[src/rtl/hazard_ctrl.sv]
`default_nettype none
// +--------------------------------------------------------------------------+
// | Module   : hazard_ctrl                                                   |
// | Purpose  : Pipeline hazard controller. Decodes load-use stalls, taken    |
// |            jump flushes and the multi-cycle stack (CALL/RET/RTI) memory  |
// |            sequence into PC / IF-ID / ID-EX write enables and flushes.   |
// | Ports    : clk, rst (async, active-low)                                  |
// |            id_src1/2, id_use1/2          - ID-stage operand reads        |
// |            ex_mr, ex_wb, ex_wb_addr      - ID/EX load destination        |
// |            ex_stack_pc, ex_stack_flags   - ID/EX stack operation bits    |
// |            ex_jmp_taken                  - EX resolved a taken redirect  |
// |            pc_en, if_id_en, id_ex_en     - buffer write enables          |
// |            if_id_flush, id_ex_flush      - load zero bubble              |
// |            mem_phase                     - stack word index (0 = idle)   |
// |            stall_cnt                     - saturating pc_en=0 counter    |
// | Revision : 1.0 - initial release                                         |
// +--------------------------------------------------------------------------+
module hazard_ctrl (
  input  logic        clk,
  input  logic        rst,
  input  logic [2:0]  id_src1,
  input  logic [2:0]  id_src2,
  input  logic        id_use1,
  input  logic        id_use2,
  input  logic        ex_mr,
  input  logic        ex_wb,
  input  logic [2:0]  ex_wb_addr,
  input  logic        ex_stack_pc,
  input  logic        ex_stack_flags,
  input  logic        ex_jmp_taken,
  output logic        pc_en,
  output logic        if_id_en,
  output logic        id_ex_en,
  output logic        if_id_flush,
  output logic        id_ex_flush,
  output logic [1:0]  mem_phase,
  output logic [15:0] stall_cnt
);

  typedef enum logic [1:0] {
    RUN  = 2'd0,
    STK1 = 2'd1,
    STK2 = 2'd2,
    STK3 = 2'd3
  } state_t;

  state_t      state_q, state_d;
  logic [15:0] stall_cnt_q, stall_cnt_d;

  // Decoded values before the reset override is applied.
  logic        pc_en_raw, if_id_en_raw, id_ex_en_raw;
  logic        if_id_flush_raw, id_ex_flush_raw;
  logic [1:0]  mem_phase_raw;
  logic        load_use;

  assign load_use = ex_mr & ex_wb &
                    ((id_use1 & (id_src1 == ex_wb_addr)) |
                     (id_use2 & (id_src2 == ex_wb_addr)));

  // Next-state and output decode. Priority inside RUN is
  // stack op > taken jump > load-use, so a jump coincident with a
  // load-use flushes the dependent instruction rather than stalling it.
  always_comb begin
    state_d         = RUN;
    pc_en_raw       = 1'b1;
    if_id_en_raw    = 1'b1;
    id_ex_en_raw    = 1'b1;
    if_id_flush_raw = 1'b0;
    id_ex_flush_raw = 1'b0;
    mem_phase_raw   = 2'd0;

    case (state_q)
      RUN: begin
        if (ex_stack_pc) begin
          mem_phase_raw = 2'd1;
          pc_en_raw     = 1'b0;
          if_id_en_raw  = 1'b0;
          id_ex_en_raw  = 1'b0;
          state_d       = STK1;
        end else if (ex_stack_flags) begin
          // Flags-only push/pop fits in a single memory cycle.
          mem_phase_raw = 2'd1;
        end else if (ex_jmp_taken) begin
          if_id_flush_raw = 1'b1;
          id_ex_flush_raw = 1'b1;
        end else if (load_use) begin
          pc_en_raw       = 1'b0;
          if_id_en_raw    = 1'b0;
          id_ex_flush_raw = 1'b1;
        end
      end

      STK1: begin
        mem_phase_raw = 2'd2;
        pc_en_raw     = 1'b0;
        if_id_en_raw  = 1'b0;
        id_ex_en_raw  = 1'b0;
        if (ex_stack_flags) begin
          state_d = STK2;
        end else begin
          // Final word: release the PC so the redirect target is fetched.
          pc_en_raw       = 1'b1;
          if_id_flush_raw = ex_jmp_taken;
          id_ex_flush_raw = ex_jmp_taken;
        end
      end

      STK2: begin
        mem_phase_raw   = 2'd3;
        pc_en_raw       = 1'b1;
        if_id_en_raw    = 1'b0;
        id_ex_en_raw    = 1'b0;
        if_id_flush_raw = ex_jmp_taken;
        id_ex_flush_raw = ex_jmp_taken;
      end

      default: begin
        // Illegal encoding: idle RUN outputs, recover to RUN.
        state_d = RUN;
      end
    endcase
  end

  // Counter uses the pre-override enable; while reset is low the
  // register is held at zero regardless.
  always_comb begin
    stall_cnt_d = stall_cnt_q;
    if (!pc_en_raw && (stall_cnt_q != 16'hFFFF)) begin
      stall_cnt_d = stall_cnt_q + 16'd1;
    end
  end

  always_ff @(posedge clk or negedge rst) begin
    if (!rst) begin
      state_q     <= RUN;
      stall_cnt_q <= 16'd0;
    end else begin
      state_q     <= state_d;
      stall_cnt_q <= stall_cnt_d;
    end
  end

  // While reset is held the pipeline free-runs with no stall or flush,
  // independent of whatever the hazard inputs are showing.
  assign pc_en       = rst ? pc_en_raw       : 1'b1;
  assign if_id_en    = rst ? if_id_en_raw    : 1'b1;
  assign id_ex_en    = rst ? id_ex_en_raw    : 1'b1;
  assign if_id_flush = rst ? if_id_flush_raw : 1'b0;
  assign id_ex_flush = rst ? id_ex_flush_raw : 1'b0;
  assign mem_phase   = rst ? mem_phase_raw   : 2'd0;
  assign stall_cnt   = stall_cnt_q;

endmodule
`default_nettype wire

[config.mk]
export PLATFORM = asap7
export DESIGN_NAME = hazard_ctrl
export DESIGN_NICKNAME = d
export VERILOG_FILES = /design/src/rtl/hazard_ctrl.sv
export SDC_FILE = /design/constraint.sdc
export NUM_CORES = 1
export LEC_CHECK = 0
export BUFFER_PORTS_ARGS = -buffer_cell BUFx2_ASAP7_75t_R
export CORE_ASPECT_RATIO = 0.7
export CORE_MARGIN = 1
export CORE_UTILIZATION = 51
export CORNER = TC
export DETAILED_ROUTE_END_ITERATION = 8
export PLACE_DENSITY_LB_ADDON = 0.25
export SYNTH_ARGS = -nofsm -noshare
export SYNTH_HDL_FRONTEND = slang
export SYNTH_SLANG_ARGS = --single-unit
[constraint.sdc]
# times in ps, capacitances in fF
create_clock -name clk -period 400 [get_ports clk]
set_input_delay 60 -clock clk [delete_from_list [all_inputs] [get_ports clk]]
set_output_delay 60 -clock clk [all_outputs]
set_load 2 [all_outputs]
==> results of run 1 <==
## metal layers
metal  part of all wire (%)  track usage [%]  wire length (um)  vias up
M1                        -                -                 -      466
M2                       36            13.87               104      621
M3                       46            12.18               135       89
M4                       13            3.852                37       25
M5                      5.5            2.433                16        0
M6                        0                0                 0        0
M7                        0                0                 0        -
## worst paths after layout
| check | startpoint | end | cells past startpoint |
|---|---|---|---|
| min | rst | stall_cnt[12]$_DFFE_PN0P_ | 1 |
| max in group asynchronous | rst | stall_cnt[5]$_DFFE_PN0P_ | 1 |
| min in group clk | ex_stack_pc | state_q[0]$_DFF_PN0_ | 2 |
| min reg2reg | stall_cnt[12]$_DFFE_PN0P_ | stall_cnt[12]$_DFFE_PN0P_ | 1 |
| max reg2reg | stall_cnt[2]$_DFFE_PN0P_ | stall_cnt[11]$_DFFE_PN0P_ | 6 |
| max | stall_cnt[2]$_DFFE_PN0P_ | stall_cnt[11]$_DFFE_PN0P_ | 6 |
## metrics by stage
stage,total power (uW),instance area (um2),cells,util (%)
after floorplan,167.3,17.00,131,-
after global placement,196.5,20.69,203,67.32
after detailed placement,198.4,20.69,203,67.32
after CTS,229.7,21.08,207,68.60
after global routing,236.6,21.08,207,68.60
final,228.1,21.08,207,68.60
## area by class of cell
cell class / instances / area, um2 / share of cell area, %
repair buffers: 40 / 2.916 / 13.83
clock buffers: 4 / 0.3937 / 1.867
well taps: 34 / 0.9914 / 4.703
tie cells: 18 / 0.7873 / 3.734
flip-flops and latches: 18 / 6.823 / 32.37
inverters: 23 / 1.064 / 5.048
multi-input cells: 70 / 8.106 / 38.45
## placed cells by master (no fill, tap or decap)
master / n
BUFx2_ASAP7_75t_R: 43
INVx1_ASAP7_75t_R: 19
DFFASRHQNx1_ASAP7_75t_R: 18
TIEHIx1_ASAP7_75t_R: 18
XNOR2x2_ASAP7_75t_R: 11
AND4x1_ASAP7_75t_R: 6
NOR2x1_ASAP7_75t_R: 6
AND3x1_ASAP7_75t_R: 5
OA21x2_ASAP7_75t_R: 5
XNOR2x1_ASAP7_75t_R: 5
AOI21x1_ASAP7_75t_R: 5
INVx2_ASAP7_75t_R: 4
OR3x1_ASAP7_75t_R: 4
AND3x2_ASAP7_75t_R: 4
OA211x2_ASAP7_75t_R: 3
NAND2x1_ASAP7_75t_R: 3
OR4x1_ASAP7_75t_R: 3
AND4x2_ASAP7_75t_R: 3
OAI21x1_ASAP7_75t_R: 2
AO21x1_ASAP7_75t_R: 1
XOR2x2_ASAP7_75t_R: 1
AND2x2_ASAP7_75t_R: 1
OR2x2_ASAP7_75t_R: 1
OR5x1_ASAP7_75t_R: 1
BUFx8_ASAP7_75t_R: 1
## sequential cells by signal (all words and copies together) (netlist names)
register / cells
stall_cnt: 16
state_q: 2
## logic make-up after synthesis
kind of cell              after synthesis  share of synthesized area [%]
buffers and inverters                  25                          7.892
DFF                                    18                          41.97
other                                   1                         0.2691
AOI/OAI and AO/OA                      16                          10.85
and+or+nand+nor                        37                          21.79
xor gates and xnor gates               17                          17.22
## where the power goes
part	internal [uW]	total [uW]	switching [uW]	leakage [uW]
Clock	16.1	32.4	16.3	0.000443
Sequential	75.1	95.0	19.9	0.00340
Combinational	48.3	101	52.5	0.0116
Total	139	228	88.7	0.0155
==> flow_summary.rst, run 1 <==
.. list-table::
   :header-rows: 1

   * - Metric
     - Value
   * - Input/output buffers
     - 40
   * - Final worst-path cycle share
     - approximately 89%
   * - Nets
     - 192
   * - Worst EP arrival
     - around 390 ps
   * - Clock latency on the worst-skew pair
     - 46 ps
   * - Worst vdd rail ir drop
     - ~3400 uV
   * - Crit path buf inv count
     - 0
   * - Actual transition at the worst max-transition pin
     - 100.6 ps
   * - Most instantiated flip-flop cell in the synthesis netlist
     - DFFASRHQNx1_ASAP7_75t_R
   * - Kind of critical path
     - reg -> reg
   * - Half-perimeter wire length after placement
     - 245 um
   * - Slowest cell on the critical path
     - DFFASRHQNx1_ASAP7_75t_R
   * - Setup-violating endpoint count in the final report
     - 0
   * - First-pass GRT wire length
     - just under 500 um
   * - Residual antenna-violating net count after detailed routing
     - 0
   * - Number of warnings reported in the yosys synthesis log
     - 1
   * - Endpoints failing hold
     - 0
   * - Via count of the first global-routing pass
     - 1,153
   * - Leak Pwr
     - 0.01546 uW
   * - Biggest cell delay along the critical path
     - 79 ps
   * - Area of the mapped netlist
     - 16.26 um2
   * - Cell family with the largest share of critical-path delay
     - simple AND/OR/NAND/NOR gates
   * - Total power density per cell area
     - 10,820 nW/um2
   * - Post-synthesis sequential area ratio
     - a little over two fifths
   * - Starting density of the core
     - between 50 and 60%
   * - Setup Skew
     - between 4 and 5 ps
   * - Post-synthesis instance total
     - ~110
   * - Synthesized area per cell
     - about 0.14 um2
   * - Proportion of layout cells with a drive suffix above 1
     - ~45%
   * - Highest fanout seen on the critical path
     - 14
   * - Clock edge transition at the registers on the reported setup and hold paths
     - 32 ps
   * - Global router's overall resource usage
     - under 10%
   * - Area of the die
     - approximately 60 um2
   * - Number of standard-cell rows in the floorplan
     - 17
   * - Number of maximum-capacitance violations
     - 0
   * - Achievable frequency
     - 2.804 GHz
   * - Vias after detailed routing
     - approximately 1,200
   * - Hold/Removal Path Class
     - in -> async
   * - Total of flip-flops plus latches after synthesis
     - 18
   * - Leading cell types by count after synthesis
     - INVx1_ASAP7_75t_R, DFFASRHQNx1_ASAP7_75t_R, XNOR2x2_ASAP7_75t_R
   * - Clock sinks
     - 18
   * - Routed Wire Length
     - between 200 and 300 um
   * - CP Data Required Time
     - roughly 430 ps
   * - Flop2flop setup slack
     - about 43 ps
   * - Proportion of register bits with asynchronous set or reset after synthesis
     - 100.0%
   * - Worst Setup End Kind
     - flop
   * - Initial detailed-routing violation count
     - 14
   * - Most used standard cell by instance count after synthesis
     - INVx1_ASAP7_75t_R
   * - Critical Path, Cell by Cell
     - OR5x1 > OR4x1 > OR4x1 > OA211x2 > AND4x2 > XNOR2x2
   * - H-tree levels
     - 1
   * - Most area-hungry cell type in the Yosys netlist
     - DFFASRHQNx1_ASAP7_75t_R
   * - Wire length per cell
     - roughly 1.4 um
   * - Number of instances resized during post-cts repair
     - 0
   * - Post-route DRC violation count
     - 0
   * - I/O pin count
     - 41
   * - Time the final worst path needs with I/O delays and setup
     - 356.6 ps
   * - Worst relative slew slack
     - roughly two thirds
   * - Outcome
     - finished, final reports clean
   * - Drt pass-1 iters
     - 2
   * - Inserted Clock Buffers
     - 3
   * - Leading cell types by total area after synthesis
     - DFFASRHQNx1_ASAP7_75t_R, XNOR2x2_ASAP7_75t_R, XNOR2x1_ASAP7_75t_R
   * - Diodes inserted
     - 0
   * - Count of hold-fix buffers inserted at cts
     - 0
   * - Largest net degree at the start of global routing
     - 24
   * - Number of post-CTS setup repair buffers
     - 0
   * - Library cell appearing most often on the critical path
     - OR4x1_ASAP7_75t_R
   * - Count of unique library cells instantiated by Yosys
     - 25
   * - Die span in x
     - around 8.7 um
   * - Area share of the largest cell type after synthesis
     - about two fifths
   * - Standard cell core area
     - 30.73 um2
   * - Floorplan die height
     - roughly 6.7 um
   * - Total overflow reported by the global router
     - 0
   * - Layout Area Growth over Synthesis
     - 29.68%
   * - Number of max-slew violations in the final report
     - 0
   * - Root buffer selected by CTS
     - BUFx2_ASAP7_75t_R
   * - Final Worst Setup Slack
     - about 43 ps
   * - Unrepaired setup endpoints after global routing
     - no
   * - Kind of start point of the critical path
     - flop
   * - Vias per cell
     - 5.802
   * - Layout fillers
     - 175
   * - Final GP Congestion
     - around 0.53
   * - Post-placement worst setup slack
     - about 50 ps
   * - Maximum buffer depth of the clock tree
     - 2
   * - Worst hold margin
     - approximately 23 ps
   * - TritonCTS clock tree
     - done
   * - Aggregate negative setup slack
     - 0 ps
No activity file was read; power rests on OpenSTA's default activity.
==> inputs of run 2 (changes only) <==
Settings changed: CORE_MARGIN 1 to 0.5, PLACE_DENSITY set to 0.8, PLACE_DENSITY_LB_ADDON 0.25 to not set.
==> run 2 against run 1 <==
Net effect:
- sequential share of layout area is the same
- via count is 1.7% higher
- sequential power about the same
- clock skew is 0.35 ps lower
- combinational power hardly changed
- first-iteration DRC count rose by 50%
- cell area unchanged
- die area shrank 25%
- register-to-register slack better by 5 ps
- hold slack worse by 0.54 ps
- critical path depth did not move
- critical path type unchanged
- critical endpoint unchanged
==> flow_summary.rst, run 2 (synthesized netlist as in run 1, its figures left out) <==
.. list-table::
   :header-rows: 1

   * - Metric
     - Value
   * - Top library cells by usage in the layout, fill and taps aside
     - BUFx2_ASAP7_75t_R, INVx1_ASAP7_75t_R, DFFASRHQNx1_ASAP7_75t_R, TIEHIx1_ASAP7_75t_R, XNOR2x2_ASAP7_75t_R
   * - Clock sinks
     - 18 (unchanged)
   * - Unrepaired setup endpoints after global routing
     - no
   * - Clock latency on the worst-skew pair
     - 45 ps (about the same)
   * - Setup Skew
     - 4.250 ps (-0.3502 ps)
   * - Post-place instance area
     - 20.69 um2 (unchanged)
   * - H-tree levels
     - 1 (unchanged)
   * - Diodes inserted
     - 0 (unchanged)
   * - Root buffer selected by CTS
     - BUFx2_ASAP7_75t_R
   * - Kind of critical path
     - reg -> reg
   * - Floorplan die height
     - 5.724 um (-15%)
   * - Count of hold-fix buffers inserted at cts
     - 0 (unchanged)
   * - Flop2flop setup slack
     - 48 ps (+5 ps)
   * - Slowest cell on the critical path
     - DFFASRHQNx1_ASAP7_75t_R
   * - Proportion of layout cells with a drive suffix above 1
     - 44.51% (unchanged)
   * - Critical Path, Cell by Cell
     - OR5x1 > OR4x1 > OR4x1 > OA211x2 > AND4x2 > XNOR2x2
   * - Time the final worst path needs with I/O delays and setup
     - 351.5 ps (-5.076 ps)
   * - Number of instances resized during post-cts repair
     - 0 (unchanged)
   * - Library cell appearing most often on the critical path
     - OR4x1_ASAP7_75t_R
   * - Drt pass-1 iters
     - 2 (unchanged)
   * - Nets
     - 192 (unchanged)
   * - Highest fanout seen on the critical path
     - 14 (unchanged)
   * - Worst relative slew slack
     - 69.79% (+1.2 points)
   * - Clock edge transition at the registers on the reported setup and hold paths
     - 31 ps (about the same)
   * - Input/output buffers
     - 40 (unchanged)
   * - Area of the die
     - 44.35 um2 (-25%)
   * - Half-perimeter wire length after placement
     - 232.3 um (-5.2%)
   * - Global router's overall resource usage
     - 8.544% (+2.0 points)
   * - Final design instance area without fill
     - 21.08 um2 (unchanged)
   * - Crit path buf inv count
     - 0 (unchanged)
   * - Actual transition at the worst max-transition pin
     - 96.68 ps (-3.962 ps)
   * - Final total power
     - 227.3 uW (-0.35%)
   * - Worst hold margin
     - 22.35 ps (-0.5416 ps)
   * - I/O pin count
     - 41 (unchanged)
   * - First-pass GRT wire length
     - 483 um (-2.0%)
   * - Inserted Clock Buffers
     - 3 (unchanged)
   * - Layout fillers
     - 176 (+0.57%)
   * - Outcome
     - finished, final reports clean
   * - Aggregate negative setup slack
     - 0 ps (unchanged)
   * - Initial detailed-routing violation count
     - 21 (+7)
   * - TritonCTS clock tree
     - done
   * - Number of max-slew violations in the final report
     - 0 (unchanged)
   * - Number of maximum-capacitance violations
     - 0 (unchanged)
   * - Leak Pwr
     - 0.01546 uW (unchanged)
   * - Biggest cell delay along the critical path
     - 79 ps (about the same)
   * - Vias after detailed routing
     - 1,221 (+1.7%)
   * - Via count of the first global-routing pass
     - 1,193 (+3.5%)
   * - Vias per cell
     - 5.899 (+1.7%)
   * - Wire length per cell
     - 1.357 um (-3.8%)
   * - Kind of start point of the critical path
     - flop
   * - Post-route DRC violation count
     - 0 (unchanged)
   * - Worst vdd rail ir drop
     - 3074 uV (-8.5%)
   * - Hold/Removal Path Class
     - in -> async
   * - Most common cell after layout, fill and taps aside
     - BUFx2_ASAP7_75t_R
   * - Total power density per cell area
     - 10,780 nW/um2 (-0.35%)
   * - CP Data Required Time
     - 433 ps (about the same)
   * - Routed Wire Length
     - 281 um (-3.8%)
   * - Number of post-CTS setup repair buffers
     - 0 (unchanged)
   * - Residual antenna-violating net count after detailed routing
     - 0 (unchanged)
   * - Worst Setup End Kind
     - flop
   * - Util after Layout
     - 68.60% (unchanged)
   * - Die span in x
     - 7.748 um (-11%)
   * - Setup-violating endpoint count in the final report
     - 0 (unchanged)
   * - Starting density of the core
     - 52.89% (unchanged)
   * - Endpoints failing hold
     - 0 (unchanged)
   * - Max reg flops
     - 16 (unchanged)
   * - Total overflow reported by the global router
     - 0 (unchanged)
   * - Final GP Congestion
     - 0.4895 (-8.4%)
   * - Number of standard-cell rows in the floorplan
     - 17 (unchanged)
   * - Largest net degree at the start of global routing
     - 24 (unchanged)
   * - Achievable frequency
     - 2.845 GHz (+1.4%)
   * - Cell family with the largest share of critical-path delay
     - simple AND/OR/NAND/NOR gates
   * - Worst EP arrival
     - 384 ps (-4 ps)
   * - Layout Area Growth over Synthesis
     - 29.68% (unchanged)
   * - Maximum buffer depth of the clock tree
     - 2 (unchanged)
   * - Standard cell core area
     - 30.73 um2 (unchanged)
   * - Final worst-path cycle share
     - 87.89% (-1.3 points)
[run 2: cell counts in the layout (fill, tap and decap cells not counted)]
Identical to the previous run, type by type.
[run 2: area by class of cell]
class,count,area [um2],area share [%]
multi-input combinational,70,8.106,38.45
sequential,18,6.823,32.37
timing repair buffer,40,2.916,13.83
inverter,23,1.064,5.048
tap,34,0.9914,4.703
tie,18,0.7873,3.734
clock buffer,4,0.3937,1.867
[run 2: final timing paths]
path,from,endpoint,depth (start not counted)
max in group asynchronous,rst,state_q[0]$_DFF_PN0_,1
hold / removal,rst,stall_cnt[7]$_DFFE_PN0P_,1
setup / recovery,stall_cnt[2]$_DFFE_PN0P_,stall_cnt[11]$_DFFE_PN0P_,6
min in group clk,ex_stack_pc,state_q[0]$_DFF_PN0_,2
setup reg to reg,stall_cnt[2]$_DFFE_PN0P_,stall_cnt[11]$_DFFE_PN0P_,6
hold reg to reg,stall_cnt[10]$_DFFE_PN0P_,stall_cnt[10]$_DFFE_PN0P_,1
[run 2: worst register-to-register path, stage by stage, from the launching register on]
cell and delay [ps]:
DFFASRHQNx1_ASAP7_75t_R 79, OR5x1_ASAP7_75t_R 57, OR4x1_ASAP7_75t_R 46, OR4x1_ASAP7_75t_R 38, OA211x2_ASAP7_75t_R 57, AND4x2_ASAP7_75t_R 35, XNOR2x2_ASAP7_75t_R 27
[run 2: per-layer routing]
metal / routed length (um) / global-route usage [%]
M7: 0 / 0
M6: 0 / 0
M5: 16 / 3.493
M4: 22 / 3.561
M3: 132 / 15.20
M2: 109 / 20.42
[run 2: where the power goes]
part	total [uW]	internal, uW	switching [uW]
combinational	101	48.3	52.4
clock	31.9	16.1	15.8
sequential	94.8	75.1	19.7
[run 2: per-stage QoR]
stage,cells,setup slack [ps]
after global routing,207,41.30
after CTS,207,48.60
after floorplan,131,63.26
after global placement,203,55.22
final,207,48.46
after detailed placement,203,53.68
==> inputs of run 3 (changes only) <==
Settings changed: CORE_UTILIZATION 51 to 46, PLACE_DENSITY 0.8 to 0.77.
Clock period 400 ps to 296 ps, I/O delays scaled along.
==> run 3 against run 2 <==
Net effect:
- the flow now finishes with violations (setup timing)
- non-clock buffer count increased by 30
- first-iteration DRC count decreased by 43%
- critical path type unchanged
- hold slack got worse by 17 ps
- clock power increased by 38%
- count of clock-buffer cells in the layout unchanged
- sequential cell count unchanged
- routed wire length increased by 18%
- register-to-register slack got worse by 70 ps
- cell count increased by 16%
- critical path depth unchanged
- power increased by 56%
- die area increased by 9.2%
==> flow_summary.rst, run 3 (synthesized netlist as in run 1, its figures left out) <==
.. list-table::
   :header-rows: 1

   * - Metric
     - Value
   * - Outcome
     - finished, violations left
   * - Violations in the final reports
     - setup timing
   * - Worst EP arrival
     - 348 ps (-36 ps)
   * - Starting density of the core
     - 47.65% (-5.2 points)
   * - Most common cell after layout, fill and taps aside
     - BUFx2_ASAP7_75t_R
   * - Largest net degree at the start of global routing
     - 16 (-33%)
   * - Layout fillers
     - 171 (-2.8%)
   * - Highest fanout seen on the critical path
     - 7 (-7)
   * - Achievable frequency
     - 3.145 GHz (+11%)
   * - Routed M3 length
     - 165 um (+25%)
   * - Diodes inserted
     - 0 (unchanged)
   * - Post-placement worst setup slack
     - -39.09 ps (-92.77 ps)
   * - Hold/Removal Path Class
     - in -> async
   * - Endpoints failing hold
     - 0 (unchanged)
   * - Inserted Clock Buffers
     - 3 (unchanged)
   * - First-pass GRT wire length
     - 560 um (+16%)
   * - Leak Pwr
     - 0.01973 uW (+28%)
   * - Global router's overall resource usage
     - 9.219% (+0.67 points)
   * - Kind of start point of the critical path
     - flop
   * - Total power density per cell area
     - 14,840 nW/um2 (+38%)
   * - Critical Path, Cell by Cell
     - OR5x1 > OR4x1 > OR4x1 > OA211x2 > AND4x2 > XNOR2x2
   * - WL M4
     - 41 um (+86%)
   * - Clock sinks
     - 18 (unchanged)
   * - Number of standard-cell rows in the floorplan
     - 18 (+1)
   * - Floorplan die height
     - 5.974 um (+4.4%)
   * - Highest metal layer with signal wires
     - M5
   * - Die span in x
     - 8.105 um (+4.6%)
   * - Proportion of layout cells with a drive suffix above 1
     - 53.92% (+9.4 points)
   * - Clock latency on the worst-skew pair
     - 46 ps (about the same)
   * - Final GP Congestion
     - 0.5092 (+4.0%)
   * - Nets
     - 223 (+16%)
   * - Vias after detailed routing
     - 1,373 (+12%)
   * - Post-route DRC violation count
     - 0 (unchanged)
   * - Time the final worst path needs with I/O delays and setup
     - 317.9 ps (-33.60 ps)
   * - H-tree levels
     - 1 (unchanged)
   * - Cells on worst reg2reg path
     - 6 (unchanged)
   * - Number of maximum-capacitance violations
     - 0 (unchanged)
   * - Library cell appearing most often on the critical path
     - OR4x1_ASAP7_75t_R
   * - Layout Area Growth over Synthesis
     - 47.35%
   * - Startpoint of the lowest-slack register-to-register path
     - stall_cnt[4]$_DFFE_PN0P_
   * - Via count of the first global-routing pass
     - 1,380 (+16%)
   * - Final worst-path cycle share
     - 107.4% (+20 points)
   * - Setup Skew
     - 3.689 ps (-0.5611 ps)
   * - Top library cells by usage in the layout, fill and taps aside
     - BUFx2_ASAP7_75t_R, BUFx3_ASAP7_75t_R, INVx1_ASAP7_75t_R
   * - CP Data Required Time
     - 326 ps (-107 ps)
   * - Clock edge transition at the registers on the reported setup and hold paths
     - 31 ps (about the same)
   * - Worst Setup End Kind
     - flop
   * - Vias per cell
     - 5.721 (-3.0%)
   * - Final standard cell count with taps included and fillers excluded
     - 240 (+16%)
   * - I/O pin count
     - 41 (unchanged)
   * - TritonCTS clock tree
     - done
   * - Kind of critical path
     - reg -> reg
   * - Worst relative slew slack
     - 82.68% (+13 points)
   * - Half-perimeter wire length after placement
     - 249.7 um (+7.5%)
   * - Biggest cell delay along the critical path
     - 69 ps (-10 ps)
   * - M2 WL
     - 106 um (-2.8%)
   * - Unrepaired setup endpoints after global routing
     - yes
   * - Area of the die
     - 48.42 um2 (+9.2%)
   * - Residual antenna-violating net count after detailed routing
     - 0 (unchanged)
   * - Aggregate negative setup slack
     - -196.2 ps (-196.2 ps)
   * - Input/output buffers
     - 40 (unchanged)
   * - Root buffer selected by CTS
     - BUFx2_ASAP7_75t_R
   * - Standard cell core area
     - 34.12 um2 (+11%)
   * - Initial detailed-routing violation count
     - 12 (-43%)
   * - Maximum buffer depth of the clock tree
     - 2 (unchanged)
   * - Actual transition at the worst max-transition pin
     - 55.42 ps (-41.26 ps)
   * - Flop2flop setup slack
     - -22 ps (-70 ps)
   * - Max reg flops
     - 16 (unchanged)
   * - Cell count after placement
     - 222 (+9.4%)
   * - Worst vdd rail ir drop
     - 5220 uV (+70%)
   * - Slowest cell on the critical path
     - DFFASRHQNx1_ASAP7_75t_R
   * - Final Worst Setup Slack
     - -21.95 ps (-70.40 ps)
   * - Drt pass-1 iters
     - 2 (unchanged)
   * - Setup-violating endpoint count in the final report
     - 14 (+14)
   * - Wire length per cell
     - 1.379 um (+1.6%)
   * - Worst reg2reg endpoint
     - stall_cnt[3]$_DFFE_PN0P_
   * - Total overflow reported by the global router
     - 0 (unchanged)
   * - Routed Wire Length
     - 331 um (+18%)
   * - Number of max-slew violations in the final report
     - 0 (unchanged)
run 3: routing by layer:
layer | GRT usage (%) | vias to the layer above
M3 | 19.25 | 111
M7 | 0 | -
M4 | 3.935 | 37
M5 | 3.504 | 0
M2 | 18.56 | 693
M6 | 0 | 0
M1 | - | 532
run 3: worst max-delay path by stage:
stage | from | end | slack [ps] | depth (start not counted)
global placement | stall_cnt[3]$_DFFE_PN0P_ | stall_cnt[3]$_DFFE_PN0P_ | -34 | 6
detailed placement | stall_cnt[4]$_DFFE_PN0P_ | stall_cnt[11]$_DFFE_PN0P_ | -39 | 6
finish | stall_cnt[4]$_DFFE_PN0P_ | stall_cnt[3]$_DFFE_PN0P_ | -22 | 6
floorplan | stall_cnt[2]$_DFFE_PN0P_ | stall_cnt[10]$_DFFE_PN0P_ | -39 | 7
CTS | stall_cnt[0]$_DFFE_PN0P_ | stall_cnt[13]$_DFFE_PN0P_ | -20 | 6
global route | stall_cnt[2]$_DFFE_PN0P_ | stall_cnt[8]$_DFFE_PN0P_ | -29 | 6
run 3: where the power goes:
part / switching, uW / internal (uW)
Clock: 22.2 / 21.8
Combinational: 92.2 / 102
Sequential: 16.3 / 101
Total: 131 / 225
run 3: area by class of cell:
| cell class | instances | area (um2) | area share, % |
|---|---|---|---|
| sequential | 18 | 6.823 | 28.48 |
| clock buffer | 4 | 0.3937 | 1.643 |
| inverter | 23 | 1.064 | 4.443 |
| tap | 36 | 1.050 | 4.382 |
| tie | 18 | 0.7873 | 3.287 |
| timing repair buffer | 70 | 5.540 | 23.13 |
| multi-input combinational | 71 | 8.296 | 34.63 |
run 3: critical path, delay by kind of cell (launching register included):
| family | cells | cell delay, ps |
|---|---|---|
| simple gates | 4 | 154 |
| flops | 1 | 69 |
| compound gates | 1 | 50 |
| xor+xnor | 1 | 27 |
run 3: repair_timing:
action | CTS | global route
hold endpoints to repair | 3 | 0
pin swaps | 9 | 6
gates cloned | 1 | 0
resized for setup | 1 | 2
hold buffers | 1 | 0
setup endpoints to repair | 15 | 18
setup buffers | 7 | 5
run 3: stage by stage:
step	power, uW	area (um2)	hold WS (ps)	util (%)
after floorplan	226.0	17.00	23.24	-
after global placement	290.7	22.23	44.48	65.17
after detailed placement	292.9	22.23	44.74	65.17
after CTS	344.0	23.49	5.494	68.85
after global routing	367.3	23.95	3.069	70.21
final	355.4	23.95	4.987	70.21
